==> src/rtl/ov7670_capture_fmt.sv <==
// ov7670_capture_fmt
// Captures frames from an OV7670-style sensor bus, assembles RAW (1 byte per
// pixel) or RGB565 (2 bytes per pixel) pixels, truncates them to R/G/B_BITS
// and writes them to a framebuffer at line-aligned addresses
// (line * H_RES + col).
//
// Ports:
//   pclk         sensor pixel clock, the only clock
//   reset        synchronous, active-high reset
//   start        one-cycle pulse, arms a capture (only accepted in IDLE)
//   continuous   1 = re-arm after every frame, 0 = stop after this frame
//   mode         0 = RAW, 1 = RGB565 (latched at the start of each frame)
//   vsync        sensor vertical sync, high between frames
//   href         sensor line valid
//   d            sensor data byte
//   addr         framebuffer write address
//   dout         pixel data packed {R,G,B}
//   we           write strobe, one cycle per stored pixel
//   busy         high whenever the capture engine is not IDLE
//   frame_done   one-cycle pulse when a captured frame ends
//   frame_count  number of completed frames, wraps
//   err          sticky timing error, cleared by an accepted start
module ov7670_capture_fmt #(
  parameter int H_RES      = 320,
  parameter int V_RES      = 240,
  parameter int ADDR_WIDTH = 17,
  parameter int R_BITS     = 1,
  parameter int G_BITS     = 1,
  parameter int B_BITS     = 1,
  parameter int FC_WIDTH   = 8
) (
  input  logic                             pclk,
  input  logic                             reset,
  input  logic                             start,
  input  logic                             continuous,
  input  logic                             mode,
  input  logic                             vsync,
  input  logic                             href,
  input  logic [7:0]                       d,
  output logic [ADDR_WIDTH-1:0]            addr,
  output logic [R_BITS+G_BITS+B_BITS-1:0]  dout,
  output logic                             we,
  output logic                             busy,
  output logic                             frame_done,
  output logic [FC_WIDTH-1:0]              frame_count,
  output logic                             err
);

  localparam int DW = R_BITS + G_BITS + B_BITS;
  // col and line saturate at H_RES / V_RES, so they need one extra code.
  localparam int CW = $clog2(H_RES + 1);
  localparam int LW = $clog2(V_RES + 1);
  localparam logic [CW-1:0]         H_MAX  = CW'(H_RES);
  localparam logic [LW-1:0]         V_MAX  = LW'(V_RES);
  localparam logic [ADDR_WIDTH-1:0] H_STEP = ADDR_WIDTH'(H_RES);

  typedef enum logic [1:0] {
    IDLE    = 2'd0,
    SYNC    = 2'd1,
    CAPTURE = 2'd2
  } state_t;

  state_t                state_q;
  logic                  vsync_q;
  logic                  href_q;
  logic                  mode_q;
  logic                  phase_q;
  logic [7:0]            byte0_q;
  logic [CW-1:0]         col_q;
  logic [LW-1:0]         line_q;
  logic [ADDR_WIDTH-1:0] line_base_q;
  logic [ADDR_WIDTH-1:0] addr_q;
  logic [DW-1:0]         dout_q;
  logic                  we_q;
  logic                  busy_q;
  logic                  frame_done_q;
  logic [FC_WIDTH-1:0]   frame_count_q;
  logic                  err_q;

  logic          vs_fall_s;
  logic          vs_rise_s;
  logic          href_fall_s;
  logic          pix_done_s;
  logic          pix_ok_s;
  logic [DW-1:0] pix_data_s;

  // RGB565: byte0 = {R[4:0],G[5:3]}, byte1 = {G[2:0],B[4:0]}; keep the MSBs.
  function automatic logic [DW-1:0] pack_rgb(input logic [7:0] b0, input logic [7:0] b1);
    logic [4:0] r;
    logic [5:0] g;
    logic [4:0] b;
    r = b0[7:3];
    g = {b0[2:0], b1[7:5]};
    b = b1[4:0];
    return {r[4 -: R_BITS], g[5 -: G_BITS], b[4 -: B_BITS]};
  endfunction

  // RAW: the grey byte is replicated into all three channels.
  function automatic logic [DW-1:0] pack_raw(input logic [7:0] g8);
    return {g8[7 -: R_BITS], g8[7 -: G_BITS], g8[7 -: B_BITS]};
  endfunction

  // Edge detection and pixel completion for the current byte.
  always_comb begin
    vs_fall_s   = vsync_q & ~vsync;
    vs_rise_s   = ~vsync_q & vsync;
    href_fall_s = href_q & ~href;
    // A vsync rise ends the frame, so a byte in that cycle is never stored.
    pix_done_s  = (state_q == CAPTURE) && href && !vs_rise_s && (!mode_q || phase_q);
    pix_ok_s    = (col_q < H_MAX) && (line_q < V_MAX);
    if (mode_q) begin
      pix_data_s = pack_rgb(byte0_q, d);
    end else begin
      pix_data_s = pack_raw(d);
    end
  end

  // Capture FSM, pixel counters and all registered outputs.
  always_ff @(posedge pclk) begin
    if (reset) begin
      state_q       <= IDLE;
      vsync_q       <= 1'b0;
      href_q        <= 1'b0;
      mode_q        <= 1'b0;
      phase_q       <= 1'b0;
      byte0_q       <= 8'd0;
      col_q         <= '0;
      line_q        <= '0;
      line_base_q   <= '0;
      addr_q        <= '0;
      dout_q        <= '0;
      we_q          <= 1'b0;
      busy_q        <= 1'b0;
      frame_done_q  <= 1'b0;
      frame_count_q <= '0;
      err_q         <= 1'b0;
    end else begin
      vsync_q      <= vsync;
      href_q       <= href;
      we_q         <= 1'b0;
      frame_done_q <= 1'b0;
      case (state_q)
        IDLE: begin
          if (start) begin
            state_q <= SYNC;
            busy_q  <= 1'b1;
            err_q   <= 1'b0;
          end
        end
        SYNC: begin
          // Only a fresh frame start is accepted, never a frame in progress.
          if (vs_fall_s) begin
            state_q     <= CAPTURE;
            mode_q      <= mode;
            col_q       <= '0;
            line_q      <= '0;
            line_base_q <= '0;
            phase_q     <= 1'b0;
          end
        end
        CAPTURE: begin
          if (vs_rise_s) begin
            // Any partial pixel is silently dropped at frame end.
            frame_done_q  <= 1'b1;
            frame_count_q <= frame_count_q + 1'b1;
            phase_q       <= 1'b0;
            if (continuous) begin
              state_q <= SYNC;
              busy_q  <= 1'b1;
            end else begin
              state_q <= IDLE;
              busy_q  <= 1'b0;
            end
          end else if (href) begin
            phase_q <= mode_q ? ~phase_q : 1'b0;
            if (mode_q && !phase_q) begin
              byte0_q <= d;
            end
            if (pix_done_s) begin
              if (pix_ok_s) begin
                we_q   <= 1'b1;
                addr_q <= line_base_q + ADDR_WIDTH'(col_q);
                dout_q <= pix_data_s;
                col_q  <= col_q + 1'b1;
              end else begin
                err_q <= 1'b1;
              end
            end
          end else begin
            phase_q <= 1'b0;
            // Lines with any byte advance the grid, even if short.
            if (href_fall_s && ((col_q != '0) || phase_q)) begin
              col_q <= '0;
              if (line_q < V_MAX) begin
                line_q      <= line_q + 1'b1;
                line_base_q <= line_base_q + H_STEP;
              end
              if (phase_q) begin
                err_q <= 1'b1;
              end
            end
          end
        end
        default: begin
          state_q <= IDLE;
          busy_q  <= 1'b0;
        end
      endcase
    end
  end

  assign addr        = addr_q;
  assign dout        = dout_q;
  assign we          = we_q;
  assign busy        = busy_q;
  assign frame_done  = frame_done_q;
  assign frame_count = frame_count_q;
  assign err         = err_q;

endmodule

==> config.mk <==
export PLATFORM = asap7
export DESIGN_NAME = ov7670_capture_fmt
export DESIGN_NICKNAME = d
export VERILOG_FILES = /design/src/rtl/ov7670_capture_fmt.sv
export SDC_FILE = /design/constraint.sdc
export NUM_CORES = 1
export LEC_CHECK = 0
export ABC_CLOCK_PERIOD_IN_PS = 510
export BUFFER_PORTS_ARGS = -buffer_cell BUFx2_ASAP7_75t_R
export CAP_MARGIN = 10
export CORE_ASPECT_RATIO = 0.8
export CORE_MARGIN = 1
export CORE_UTILIZATION = 50
export CORNER = TC
export CTS_CLUSTER_DIAMETER = 8
export DETAILED_ROUTE_END_ITERATION = 12
export PLACE_DENSITY = 0.83
export RECOVER_POWER = 25
export REMOVE_ABC_BUFFERS = 1
export SLEW_MARGIN = 10
export SYNTH_ARGS = -nofsm -noshare
export SYNTH_HDL_FRONTEND = slang
export SYNTH_SLANG_ARGS = --single-unit
==> constraint.sdc <==
# times in ps, capacitances in fF
create_clock -name pclk -period 510 [get_ports pclk]
set_clock_uncertainty 20 [all_clocks]
set_input_delay 102 -clock pclk [delete_from_list [all_inputs] [get_ports pclk]]
set_output_delay 102 -clock pclk [all_outputs]
set_load 3 [all_outputs]
# Yosys cells after proc, flatten, opt, wreduce, memory -nomap -nowiden
# Index checks and enable logic that the tools add are counted.
[totals] reg_bits=80 inputBits=15 output_inout_bits=32 elab_cells=119
[op_classes] addsub=5 n_lt_le_gt_ge=2 eq_ne=14 mux=44 bitwise=11 reduce_logical=27
[ops] operator="17-bit 2-to-1 mux" count=5
[ops] operator="9-bit 2-to-1 mux" count=6
[ops] operator="8-bit 2-to-1 mux" count=5
[ops] operator="17-bit one-hot mux with 2 select lines" count=1
[ops] operator="9-bit one-hot mux with 2 select lines" count=1
[ops] operator="17-bit by 9-bit adder with 17-bit output" count=1
[ops] operator="17-bit by 9-bit adder with 17-bit output, second input constant" count=1
[ops] operator="1-bit 2-to-1 mux" count=17
[ops] operator="8-bit by 1-bit adder with 8-bit output, second input constant" count=2
[ops] operator="8-bit one-hot mux with 2 select lines" count=1
[ops] operator="3-bit != test, second input constant" count=4
[ops] operator="6-bit AND reduction" count=2
[ops] operator="2-bit != test, second input constant" count=5
[ops] operator="9-bit by 1-bit adder with 9-bit output, second input constant" count=1
[ops] operator="9-bit less-than comparator, second input constant" count=1
[ops] operator="9-bit nonzero test" count=1
[ops] operator="8-bit less-than comparator, second input constant" count=1
[ops] operator="1-bit inverter" count=8
[ops] operator="7-bit AND reduction" count=1
[ops] operator="1-bit logical AND" count=6
[ops] operator="2-bit 2-to-1 mux" count=3
[ops] operator="2-bit one-hot mux with 3 select lines" count=1
[ops] operator="2-bit AND reduction" count=3
[ops] operator="3-bit AND reduction" count=2
[ops] operator="16 further kinds" count=24

# Logic depth before layout (Yosys ltp)
# Gate-level depths: netlist of the first run.
[logic_depth] word_depth=9 depth_mapped=8 mapped_depth_nobuf=5

# Worst setup path before layout of the first run
# Ideal clock, no wire load.
[synth_timing] path_kind="input-to-reg" from="input port vsync" to="register err_q (netlist: err)" setup_ps=20.2 arrival_time_ps=284.0 required_ps=469.8 path_slack_ps=185.8 cell_stages=6 path_buffers=1 path_cell_list="NAND2x1 > AND4x2 > AO221x1 > BUFx3 > AND4x1 > OA211x2"
[synth_between] elab_chain_cells=6 elab_cells_between_ends=7 classes_between="2 x eq/ne; 1 x bitwise; 4 x reduce/logical"
[synth_rtl] element="start: declaration" line="37" text="input logic vsync,"
[synth_rtl] element="1-bit bitwise AND *" line="106" text="vs_rise_s = ~vsync_q & vsync;"
[synth_rtl] element="1-bit zero test" line="109" text="pix_done_s = (state_q == CAPTURE) && href && !vs_rise_s && (!mode_q || phase_q);"
[synth_rtl] element="1-bit logical AND (2 in a row)" line="109"
[synth_rtl] element="3-bit != test (no source line)"
[synth_rtl] element="7-bit AND reduction (no source line) *"
[synth_rtl] element="end signal: assignment" line="136" text="err_q <= 1'b0;"
[synth_rtl] element="end signal: assignment" line="147" text="err_q <= 1'b0;"
[synth_rtl] element="end signal: assignment" line="186" text="err_q <= 1'b1;"
[synth_rtl] element="end: declaration" line="78" text="logic err_q;"
# Mark *: on every way between the ends. The rest lies on a longest branch, timed or not.
# A chain may end at the register's enable or synchronous reset.

# Worst setup path after layout of the first run
[layout_timing] from="register state_q[1]" to="register line_q[6]"
[layout_between] elab_chain_cells=3 elab_cells_between_ends=10 classes_between="7 x eq/ne; 1 x mux; 2 x reduce/logical"
[layout_rtl] element="start: declaration" line="63" text="state_t state_q;"
[layout_rtl] element="start signal: assignment" line="121" text="state_q <= IDLE;"
[layout_rtl] element="start signal: assignment" line="145" text="state_q <= SYNC;"
[layout_rtl] element="start signal: assignment" line="153" text="state_q <= CAPTURE;"
[layout_rtl] element="2-bit == test / 2-bit by 1-bit == test with 1-bit output (equally long branches)" line="142" text="case (state_q)"
[layout_rtl] element="2-bit by 1-bit != test with 1-bit output (no source line) (tied with other cells)"
[layout_rtl] element="6-bit AND reduction (no source line)"
[layout_rtl] element="end signal: assignment" line="195" text="line_q <= line_q + 1'b1;"
[layout_rtl] element="end: declaration" line="70" text="logic [LW-1:0] line_q;"
# Parallel ways exist; a longest one is shown, timed or not.

==> reports/metrics.yaml, run 1 <==
outcome:
  status: "finished clean"
sta:
  setup_violations: 0
  fmax_mhz: 2485
  worst_slack_ps: 107.5
  worstMarginPinSlew_ps: 160.7
  period_share_pct: 78.92
  setup_tns_ps: 0
  period_needed_ps: 402.5
  maxSlewHeadroom_pct: 49.77
  drv_slew: 0
  hold_viol: 0
  rsz0062_at_grt: "false"
place:
  hpwl_um: 608.2
  pre_cts_ws_ps: 99.43
  io_buffers: 41
  place_congestion: 0.5368
finish:
  regArea_um2: 19.83
  final_util_pct: 56.94
  area_growth_pct: 9.315
  antennaDiodeCount: 0
  num-nets-final: 448
  layout_commonest_cell: "DFFHQNx1"
  mostFrequentLayoutCells: "DFFHQNx1, INVx1, BUFx2"
  fillers: 511
  multi_input_comb_area_um2: 28.68
  final_layout_size_suffix_gt1_share_pct: 35.16
global_routing:
  m2_usage_pct: 16.72
  grt_max_degree: 39
  use_m3_pct: 13.74
  grt_usage_pct: 7.285
  grt_pass1_wl_um: 1451
  grt-ovfl-total: 0
  first_global_vias: 3305
  top_usage_layer: "M2"
  use_m4_pct: 3.255
power_and_ir_drop:
  swShare_pct: 21.12
  irDropWorstVdd_uv: 1884
  leakage_nw: 56.66
  p_clk_share_pct: 47.6
  internal_power_mw: 0.2696
  seq_power_share_pct: 46.9
  combinationalPowerShare_pct: 5.5
  pwr_density_cell_nw_per_um2: 5859
  p_switching_mw: 0.07218
die:
  dieWidth_um: 13.55
  core_area_um2: 102.5
  dieArea_um2: 152.3
  core.rowCount: 33
  initial_core_util_pct: 52.08
  die_h_um: 11.24
  pin_count: 47
setup_path:
  arrival_ps: 432
  rrSetupSlack_ps: 108
  cp-end-kind: "flip-flop"
  startpoint_type: "flip-flop"
  critPathRequiredTime_ps: 540
  crit_path_max_fanout: 11
  reg2reg_depth: 5
  crit_type: "reg -> reg"
clock_tree:
  cts_setup_buffers: 0
  cts_tree: "done"
  cts.htree.levels: 3
  root_buffer: "BUFx4"
  postCtsHoldBufs: 0
  cts_sinks: 68
  cts_buffers: 9
  clkLatencyLatePin_ps: 63
  cts_resized: 0
  clkSlewWorstSetupHoldPaths_ps: 23
  cts_buffer_depth: 2
min_path:
  whs_path_depth: 1
  hold_class: "reg -> reg"
route:
  drt_iter0_markers: 81
  drtAntennaViolNets: 0
  wl_m4_um: 75
  drc: 0
  wire_per_inst_um: 1.710
  via_per_inst: 7.085
  firstDrtPassIters: 4
  wl_m3_um: 405
  wl_um: 862
  vias: 3571
  wl_m2_um: 358
synthesis:
  ys_seq_area_share_pct: 37.15
  postSynthCellCount: 410
  syn_area_um2: 53.38
  avgSynthCellArea_um2: 0.1302
  synth_cell_type_count: 39
  yosysWarnings: 1
  ys_ff_latch: 68
job:
  max_cap_violations: 0
==> routing by layer <==
layer,vias up,part of all wire (%)
M4,25,8.7
M5,0,2.7
M7,-,0
M1,1456,-
M3,167,47
M6,0,0
M2,1923,42
==> power by group through the flow <==
stage          logic (mW)  registers, mW  clock network, mW
2_1_floorplan      0.0136          0.167                  0
3_3_place_gp       0.0185          0.167                  0
3_5_place_dp       0.0187          0.167                  0
4_1_cts            0.0188          0.160              0.164
5_1_grt            0.0196          0.161              0.168
6_report           0.0187          0.160              0.163
==> stage by stage <==
stage,total power [mW],hold slack (ps),instance area [um2],cells
after global placement,0.1858,32.46,55.68,488
final,0.3418,33.51,58.35,504
after floorplan,0.1807,31.18,50.68,380
after CTS,0.3430,33.92,58.38,504
after detailed placement,0.1860,34.07,55.68,488
after global routing,0.3485,37.27,58.35,504
==> cells in the mapped netlist <==
cell type,number,area [um2]
NOR3x1,2,0.3208
OA21x2,14,1.429
DFFHQNx1,68,19.83
AO221x1,1,0.1458
OA211x2,25,2.916
INVx1,47,2.056
AND4x2,1,0.1166
AND2x2,18,1.575
BUFx6f,5,0.7290
MAJx2,1,0.1312
INVx2,2,0.1166
AO22x1,1,0.1312
AND4x1,4,0.4082
AND5x2,1,0.2916
BUFx3,4,0.3499
XNOR2x2,10,1.604
NOR2x1,12,1.050
NAND3x2,1,0.2916
AOI21x1,10,1.166
AO32x1,3,0.3499
AO21x1,11,0.9623
NAND3x1,1,0.1604
AO211x2,1,0.2333
NAND2x1,32,2.799
OR5x1,5,0.5832
BUFx4f,2,0.2333
OR4x1,12,1.225
BUFx2,19,1.385
AOI211x1,5,0.8748
AND3x2,4,0.4082
AO31x2,5,1.166
OR3x1,20,1.750
OR2x2,12,1.050
AND3x1,18,1.575
OAI22x1,1,0.1458
AND2x4,2,0.2916
OAI21x1,27,3.149
AOI22x1,1,0.1458
AND5x1,2,0.2333
==> registers in the layout, indices dropped and copies added, names as in the netlist <==
name,cells
busy,1
mode_q,1
line_q,8
addr,17
err,1
phase_q,1
col_q,9
frame_done,1
line_base_q,11
frame_count,8
we,1
dout,3
href_q,1
state_q,2
vsync_q,1
byte0_q,2
==> worst paths after layout <==
path / from / end
worst max-delay path: state_q[1]$_SDFFE_PP0P_ / line_q[6]$_SDFFE_PP0P_
worst min-delay path: line_q[2]$_SDFFE_PP0P_ / line_q[2]$_SDFFE_PP0P_
worst max register to register: state_q[1]$_SDFFE_PP0P_ / line_q[6]$_SDFFE_PP0P_
worst min register to register: line_q[2]$_SDFFE_PP0P_ / line_q[2]$_SDFFE_PP0P_
==> cell families (layout without fill, tap and decap cells) <==
group / Yosys count / in the layout / share of synthesized area [%]
buffers and inverters: 79 / 107 / 9.123
AO/OA/AOI/OAI: 105 / 105 / 24.01
XOR/XNOR: 10 / 10 / 3.005
AND/OR/NAND/NOR: 147 / 147 / 26.47
flip-flops: 68 / 68 / 37.15
adder cells (fa/ha/maj): 1 / 1 / 0.2458
==> cell type report <==
class | instances | area share [%]
clock buffers | 14 | 4.373
clock inverters | 2 | 0.2499
multi-input cells | 263 | 49.15
well taps | 66 | 3.298
flip-flops and latches | 68 | 33.98
inverters | 49 | 3.698
repair buffers | 42 | 5.247
==> critical path, cell delays in order (launching register included) <==
cell and delay [ps]:
DFFHQNx1 90, INVx1 50, OR4x1 77, AOI211x1 76
AND5x1 55, AO21x1 18
Power figures use the tool's default switching activity.
==> inputs of run 2 (changes only) <==
--- a/config.mk
+++ b/config.mk
@@ -5,7 +5,7 @@
 export SDC_FILE = /design/constraint.sdc
 export NUM_CORES = 1
 export LEC_CHECK = 0
-export ABC_CLOCK_PERIOD_IN_PS = 510
+export ABC_CLOCK_PERIOD_IN_PS = 360
 export BUFFER_PORTS_ARGS = -buffer_cell BUFx2_ASAP7_75t_R
 export CAP_MARGIN = 10
 export CORE_ASPECT_RATIO = 0.8
@@ -14,7 +14,7 @@
 export CORNER = TC
 export CTS_CLUSTER_DIAMETER = 8
 export DETAILED_ROUTE_END_ITERATION = 12
-export PLACE_DENSITY = 0.83
+export PLACE_DENSITY = 0.85
 export RECOVER_POWER = 25
 export REMOVE_ABC_BUFFERS = 1
 export SLEW_MARGIN = 10
==> constraint.sdc (replaced) <==
# times in ps, capacitances in fF
create_clock -name pclk -period 360 [get_ports pclk]
set_clock_uncertainty 20 [all_clocks]
set_input_delay 72 -clock pclk [delete_from_list [all_inputs] [get_ports pclk]]
set_output_delay 72 -clock pclk [all_outputs]
set_load 3 [all_outputs]
==> run 2 against run 1 <==
Net effect: cell area up 3.0%; non-clock buffer count increased by 17; total power increased by 47%; register-to-register slack got worse by 76 ps; clock-buffer cell count is 1 higher; critical path type unchanged; largest power group unchanged; combinational power is 49% higher; critical endpoint is now line_base_q[9]$_SDFFE_PP0P_; largest cell class unchanged; worst hold slack worse by 19 ps; sequential cell count unchanged; first-iteration DRC count rose by 62%; clock power grew 52%; via count increased by 3.4%; setup slack worse by 76 ps.
==> reports/metrics.yaml, run 2 (synthesized netlist as in run 1, its figures left out) <==
outcome:
  status: "finished clean"  # unchanged
clock_tree:
  cts_buffers: 9  # unchanged
  cts_setup_buffers: 0  # unchanged
  postCtsHoldBufs: 0  # unchanged
  clkSlewWorstSetupHoldPaths_ps: 22  # was 23 ps
  cts.htree.levels: 3  # unchanged
  clkLatencyLatePin_ps: 63  # about the same
  cts_buffer_depth: 2  # unchanged
  cts_tree: "done"  # unchanged
  root_buffer: "BUFx4"  # unchanged
  cts_sinks: 68  # unchanged
  cts_resized: 0  # unchanged
setup_path:
  crit_buf_inv: 1  # unchanged
  crit_type: "reg -> reg"  # unchanged
  worstPathCellList: "OR4x1, AO211x2, BUFx6f, OR3x1, AND3x2"  # was INVx1, OR4x1, AOI211x1, AND5x1, AO21x1
  crit_path_max_incr_delay_ps: 91  # was 90 ps
  arrival_ps: 361  # was 432 ps
  critPathLaunch: "state_q[0]$_SDFFE_PP0P_"  # was state_q[1]$_SDFFE_PP0P_
  crit_slowest_cell: "DFFHQNx1"  # unchanged
  startpoint_type: "flip-flop"  # unchanged
  reg2reg_from: "state_q[0]$_SDFFE_PP0P_"  # was state_q[1]$_SDFFE_PP0P_
  crit_family: "simple AND/OR/NAND/NOR gates"  # unchanged
  cp-end-kind: "flip-flop"  # unchanged
  crit_path_max_fanout: 16  # was 11
  critPathRequiredTime_ps: 392  # was 540 ps
finish:
  antennaDiodeCount: 0  # unchanged
  mostFrequentLayoutCells: "DFFHQNx1, INVx1, BUFx2"  # unchanged
  layout_commonest_cell: "DFFHQNx1"  # unchanged
  area_growth_pct: 12.62  # was 9.315%
  final_util_pct: 58.66  # was 56.94%
  final_area_um2: 60.11  # was 58.35 um2
  num-nets-final: 465  # was 448
  final_layout_size_suffix_gt1_share_pct: 37.80  # was 35.16%
  largest_reg_flops: 17  # unchanged
die:
  dieArea_um2: 152.3  # unchanged
  pin_count: 47  # unchanged
  core_area_um2: 102.5  # unchanged
  dieWidth_um: 13.55  # unchanged
  die_h_um: 11.24  # unchanged
  core.rowCount: 33  # unchanged
  initial_core_util_pct: 52.08  # unchanged
global_routing:
  grt_usage_pct: 7.421  # was 7.285%
  grt_max_degree: 39  # unchanged
  grt-ovfl-total: 0  # unchanged
  grt_pass1_wl_um: 1477  # was 1451 um
  first_global_vias: 3439  # was 3305
min_path:
  worstHoldStart: "vsync"  # was line_q[2]$_SDFFE_PP0P_
  hold_class: "in -> reg"  # was reg -> reg
sta:
  worstMarginPinSlew_ps: 128.8  # was 160.7 ps
  fmax_mhz: 3045  # was 2485 MHz
  setup_violations: 0  # unchanged
  drv_slew: 0  # unchanged
  setup_tns_ps: 0  # unchanged
  period_needed_ps: 328.4  # was 402.5 ps
  hold_viol: 0  # unchanged
  period_share_pct: 91.22  # was 78.92%
  maxSlewHeadroom_pct: 59.74  # was 49.77%
  rsz0062_at_grt: "false"  # unchanged
  worst_slack_ps: 31.59  # was 107.5 ps
place:
  place_congestion: 0.5219  # was 0.5368
  hpwl_um: 631.2  # was 608.2 um
  io_buffers: 41  # unchanged
  pre_cts_ws_ps: 19.85  # was 99.43 ps
  placed_cell_area_um2: 57.23  # was 55.68 um2
power_and_ir_drop:
  irDropWorstVdd_uv: 2481  # was 1884 uV
  leakage_nw: 60.59  # was 56.66 nW
  pwr_density_cell_nw_per_um2: 8375  # was 5859 nW/um2
route:
  drtAntennaViolNets: 0  # unchanged
  via_per_inst: 7.088  # was 7.085
  firstDrtPassIters: 4  # unchanged
  wire_per_inst_um: 1.693  # was 1.710 um
  wl_um: 882  # was 862 um
  drc: 0  # unchanged
  vias: 3693  # was 3571
  drt_iter0_markers: 131  # was 81
job:
  max_cap_violations: 0  # unchanged
==> run 2: cell count changes in the layout (fill, tap and decap cells not counted) <==
cell / delta
BUFx10: +2
INVx2: +1
INVx1: -1
BUFx4f: -1
BUFx2: +1
INVx3: -1
BUFx3: +15
BUFx6f: +1
==> run 2: worst paths after layout <==
| kind | depth (start not counted) | to | slack [ps] |
|---|---|---|---|
| worst max-delay path | 5 | line_base_q[9]$_SDFFE_PP0P_ | 32 |
| worst min register to register | 1 | line_q[2]$_SDFFE_PP0P_ | 34 |
| worst max register to register | 5 | line_base_q[9]$_SDFFE_PP0P_ | 32 |
| worst min-delay path | 2 | vsync_q$_SDFF_PP0_ | 15 |
==> run 2: cell type report <==
class                   count  area (um2)
inverters                  49       2.172
clock buffers              15       2.843
flip-flops and latches     68       19.83
clock inverters             1     0.07290
multi-input cells         263       28.68
fillers                   504       42.37
well taps                  66       1.925
repair buffers             59       4.593
==> run 2: metrics by stage <==
stage               hold WS (ps)  power (mW)  cells
finish                     14.97      0.5035    521
global route               13.01      0.5116    521
CTS                        14.76      0.5033    521
global placement           32.40      0.2642    505
detailed placement         33.75      0.2646    505
floorplan                  31.18      0.2559    380
==> run 2: where the power goes <==
group | switching (mW) | leakage [nW] | internal, mW | total [mW]
clock network | 0.0852 | 4.22 | 0.163 | 0.248
registers | 0.00232 | 14.9 | 0.225 | 0.227
logic | 0.0161 | 41.5 | 0.0118 | 0.0279
==> run 2: routing by layer <==
layer  routed length, um  track usage [%]  vias up
M2                   363            16.93     1978
M3                   416            14.32      196
M6                     0                0        0
M7                     0                0        -
M1                     -                -     1490
M5                    24            2.142        0
M4                    78            2.884       29
==> inputs of run 3 (changes only) <==
--- a/config.mk
+++ b/config.mk
@@ -8,7 +8,6 @@
 export ABC_CLOCK_PERIOD_IN_PS = 360
 export BUFFER_PORTS_ARGS = -buffer_cell BUFx2_ASAP7_75t_R
 export CAP_MARGIN = 10
-export CORE_ASPECT_RATIO = 0.8
 export CORE_MARGIN = 1
 export CORE_UTILIZATION = 50
 export CORNER = TC
==> run 3 against run 2 <==
Net effect: cell area down 1.7%; critical path depth unchanged; die area decreased by 0.16%.
==> reports/metrics.yaml, run 3 (synthesized netlist as in run 1, its figures left out) <==
sta:
  rsz0062_at_grt: "false"  # unchanged
  fmax_mhz: 3099  # was 3045 MHz
  maxSlewHeadroom_pct: 59.84  # was 59.74%
  setup_tns_ps: 0  # unchanged
  drv_slew: 0  # unchanged
  fin_hold_ws_ps: 10.45  # was 14.97 ps
  period_needed_ps: 322.7  # was 328.4 ps
  setup_violations: 0  # unchanged
  period_share_pct: 89.64  # was 91.22%
  hold_viol: 0  # unchanged
  worstMarginPinSlew_ps: 128.5  # was 128.8 ps
clock_tree:
  cts.htree.levels: 3  # unchanged
  clkLatencyLatePin_ps: 64  # was 63 ps
  root_buffer: "BUFx2"  # was BUFx4
  cts_sinks: 68  # unchanged
  cts_tree: "done"  # unchanged
  postCtsHoldBufs: 0  # unchanged
  cts_resized: 0  # unchanged
  clkSlewWorstSetupHoldPaths_ps: 34  # was 22 ps
  cts_buffers: 9  # unchanged
  cts_setup_buffers: 0  # unchanged
  cts_buffer_depth: 2  # unchanged
route:
  drt_iter0_markers: 87  # was 131
  wl_um: 858  # was 882 um
  wl_m4_um: 64  # was 78 um
  firstDrtPassIters: 3  # was 4
  drc: 0  # unchanged
  drtAntennaViolNets: 0  # unchanged
  wl_m2_um: 346  # was 363 um
  wl_m3_um: 418  # was 416 um
  vias: 3620  # was 3693
  wire_per_inst_um: 1.616  # was 1.693 um
  via_per_inst: 6.817  # was 7.088
  top_layer: "M5"  # unchanged
place:
  placed_cell_area_um2: 57.75  # was 57.23 um2
  hpwl_um: 624.7  # was 631.2 um
  io_buffers: 41  # unchanged
  dpl.cell_count: 515  # was 505
  place_congestion: 0.5185  # was 0.5219
setup_path:
  critPathRequiredTime_ps: 392  # about the same
  rrSetupSlack_ps: 37  # was 32 ps
  crit_path_end: "addr[16]$_SDFFE_PP0P_"  # was line_base_q[9]$_SDFFE_PP0P_
  critPathLaunch: "line_q[5]$_SDFFE_PP0P_"  # was state_q[0]$_SDFFE_PP0P_
  reg2reg_from: "line_q[5]$_SDFFE_PP0P_"  # was state_q[0]$_SDFFE_PP0P_
  crit_path_max_fanout: 27  # was 16
  arrival_ps: 354  # was 361 ps
  startpoint_type: "flip-flop"  # unchanged
  r2r_end: "addr[16]$_SDFFE_PP0P_"  # was line_base_q[9]$_SDFFE_PP0P_
  cp-end-kind: "flip-flop"  # unchanged
  crit_type: "reg -> reg"  # unchanged
  reg2reg_depth: 5  # unchanged
finish:
  final-instance-count-excl-fill: 531  # was 521
  mostFrequentLayoutCells: "DFFHQNx1, BUFx2, INVx1"  # was DFFHQNx1, INVx1, BUFx2
  fillers: 517  # was 504
  regArea_um2: 19.83  # unchanged
  final_area_um2: 59.06  # was 60.11 um2
  antennaDiodeCount: 0  # unchanged
  num-nets-final: 467  # was 465
  area_growth_pct: 10.65  # was 12.62%
  multi_input_comb_area_um2: 28.68  # unchanged
  largest_reg_flops: 17  # unchanged
  final_layout_size_suffix_gt1_share_pct: 37.86  # was 37.80%
  layout_commonest_cell: "DFFHQNx1"  # unchanged
power_and_ir_drop:
  p_clk_share_pct: 34.1  # was 49.3%
  internal_power_mw: 0.2891  # was 0.3997 mW
  leakage_nw: 58.43  # was 60.59 nW
  pwr_density_cell_nw_per_um2: 6554  # was 8375 nW/um2
  finalPower_mw: 0.3871  # was 0.5035 mW
  combinationalPowerShare_pct: 7.5  # was 5.5%
  seq_power_share_pct: 58.4  # was 45.1%
  irDropWorstVdd_uv: 2466  # was 2481 uV
  p_switching_mw: 0.09796  # was 0.1037 mW
  swShare_pct: 25.30  # was 20.59%
min_path:
  hold_class: "in -> reg"  # unchanged
die:
  pin_count: 47  # unchanged
  die_h_um: 12.33  # was 11.24 um
  core_area_um2: 102.5  # about the same
  initial_core_util_pct: 52.08  # about the same
  dieArea_um2: 152.1  # was 152.3 um2
  dieWidth_um: 12.33  # was 13.55 um
  core.rowCount: 37  # was 33
global_routing:
  grt_max_degree: 39  # unchanged
  grt_pass1_wl_um: 1466  # was 1477 um
  grt_usage_pct: 7.225  # was 7.421%
  grt-ovfl-total: 0  # unchanged
  first_global_vias: 3431  # was 3439
outcome:
  status: "finished clean"  # unchanged
job:
  max_cap_violations: 0  # unchanged
==> run 3: cell count changes in the layout (fill, tap and decap cells not counted) <==
cell / previous run / this run
BUFx10: 3 / 1
BUFx2: 43 / 55
BUFx24: 3 / 0
BUFx3: 15 / 13
BUFx4: 9 / 0
BUFx4f: 0 / 2
BUFx6f: 1 / 3
INVx1: 47 / 48
INVx2: 2 / 1
INVx3: 1 / 3
==> run 3: area by class of cell <==
type,count,share of cell area [%]
repair buffers,61,8.220
clock inverters,3,0.3703
inverters,49,3.653
well taps,74,3.653
clock buffers,13,1.975
multi-input cells,263,48.56
flip-flops and latches,68,33.57
==> run 3: worst min path at each step <==
stage	start	to	slack [ps]	depth (start not counted)
2_1_floorplan	line_q[2]$_SDFFE_PP0P_	line_q[2]$_SDFFE_PP0P_	31	1
3_3_place_gp	line_q[2]$_SDFFE_PP0P_	line_q[2]$_SDFFE_PP0P_	32	1
3_5_place_dp	line_q[2]$_SDFFE_PP0P_	line_q[2]$_SDFFE_PP0P_	34	1
4_1_cts	vsync	vsync_q$_SDFF_PP0_	8	2
5_1_grt	vsync	vsync_q$_SDFF_PP0_	3	2
6_report	vsync	vsync_q$_SDFF_PP0_	10	2
==> run 3: critical path: stages (launching register included) <==
cell	delay (ps)
DFFHQNx1	76
OR4x1	56
OA21x2	32
NAND3x2	57
AND2x2	38
OA21x2	21
==> run 3: routing by layer <==
| metal | vias to the layer above | track usage [%] |
|---|---|---|
| M4 | 31 | 2.513 |
| M6 | 0 | 0 |
| M5 | 0 | 2.706 |
| M2 | 1941 | 16.01 |
| M3 | 154 | 14.18 |
| M7 | - | 0 |
| M1 | 1494 | - |
==> run 3: metrics by stage <==
| step | util [%] | setup WS (ps) |
|---|---|---|
| floorplan | - | 10.92 |
| global placement | 56.34 | 31.44 |
| detailed placement | 56.34 | 29.64 |
| CTS | 57.70 | 42.13 |
| global route | 57.62 | 32.42 |
| finish | 57.62 | 37.30 |
==> run 3: power groups by stage <==
stage               logic [mW]  registers [mW]  clock network, mW
finish                  0.0290           0.226              0.132
global route            0.0303           0.226              0.141
CTS                     0.0293           0.226              0.133
detailed placement      0.0292           0.236                  0
global placement        0.0288           0.236                  0
floorplan               0.0193           0.237                  0
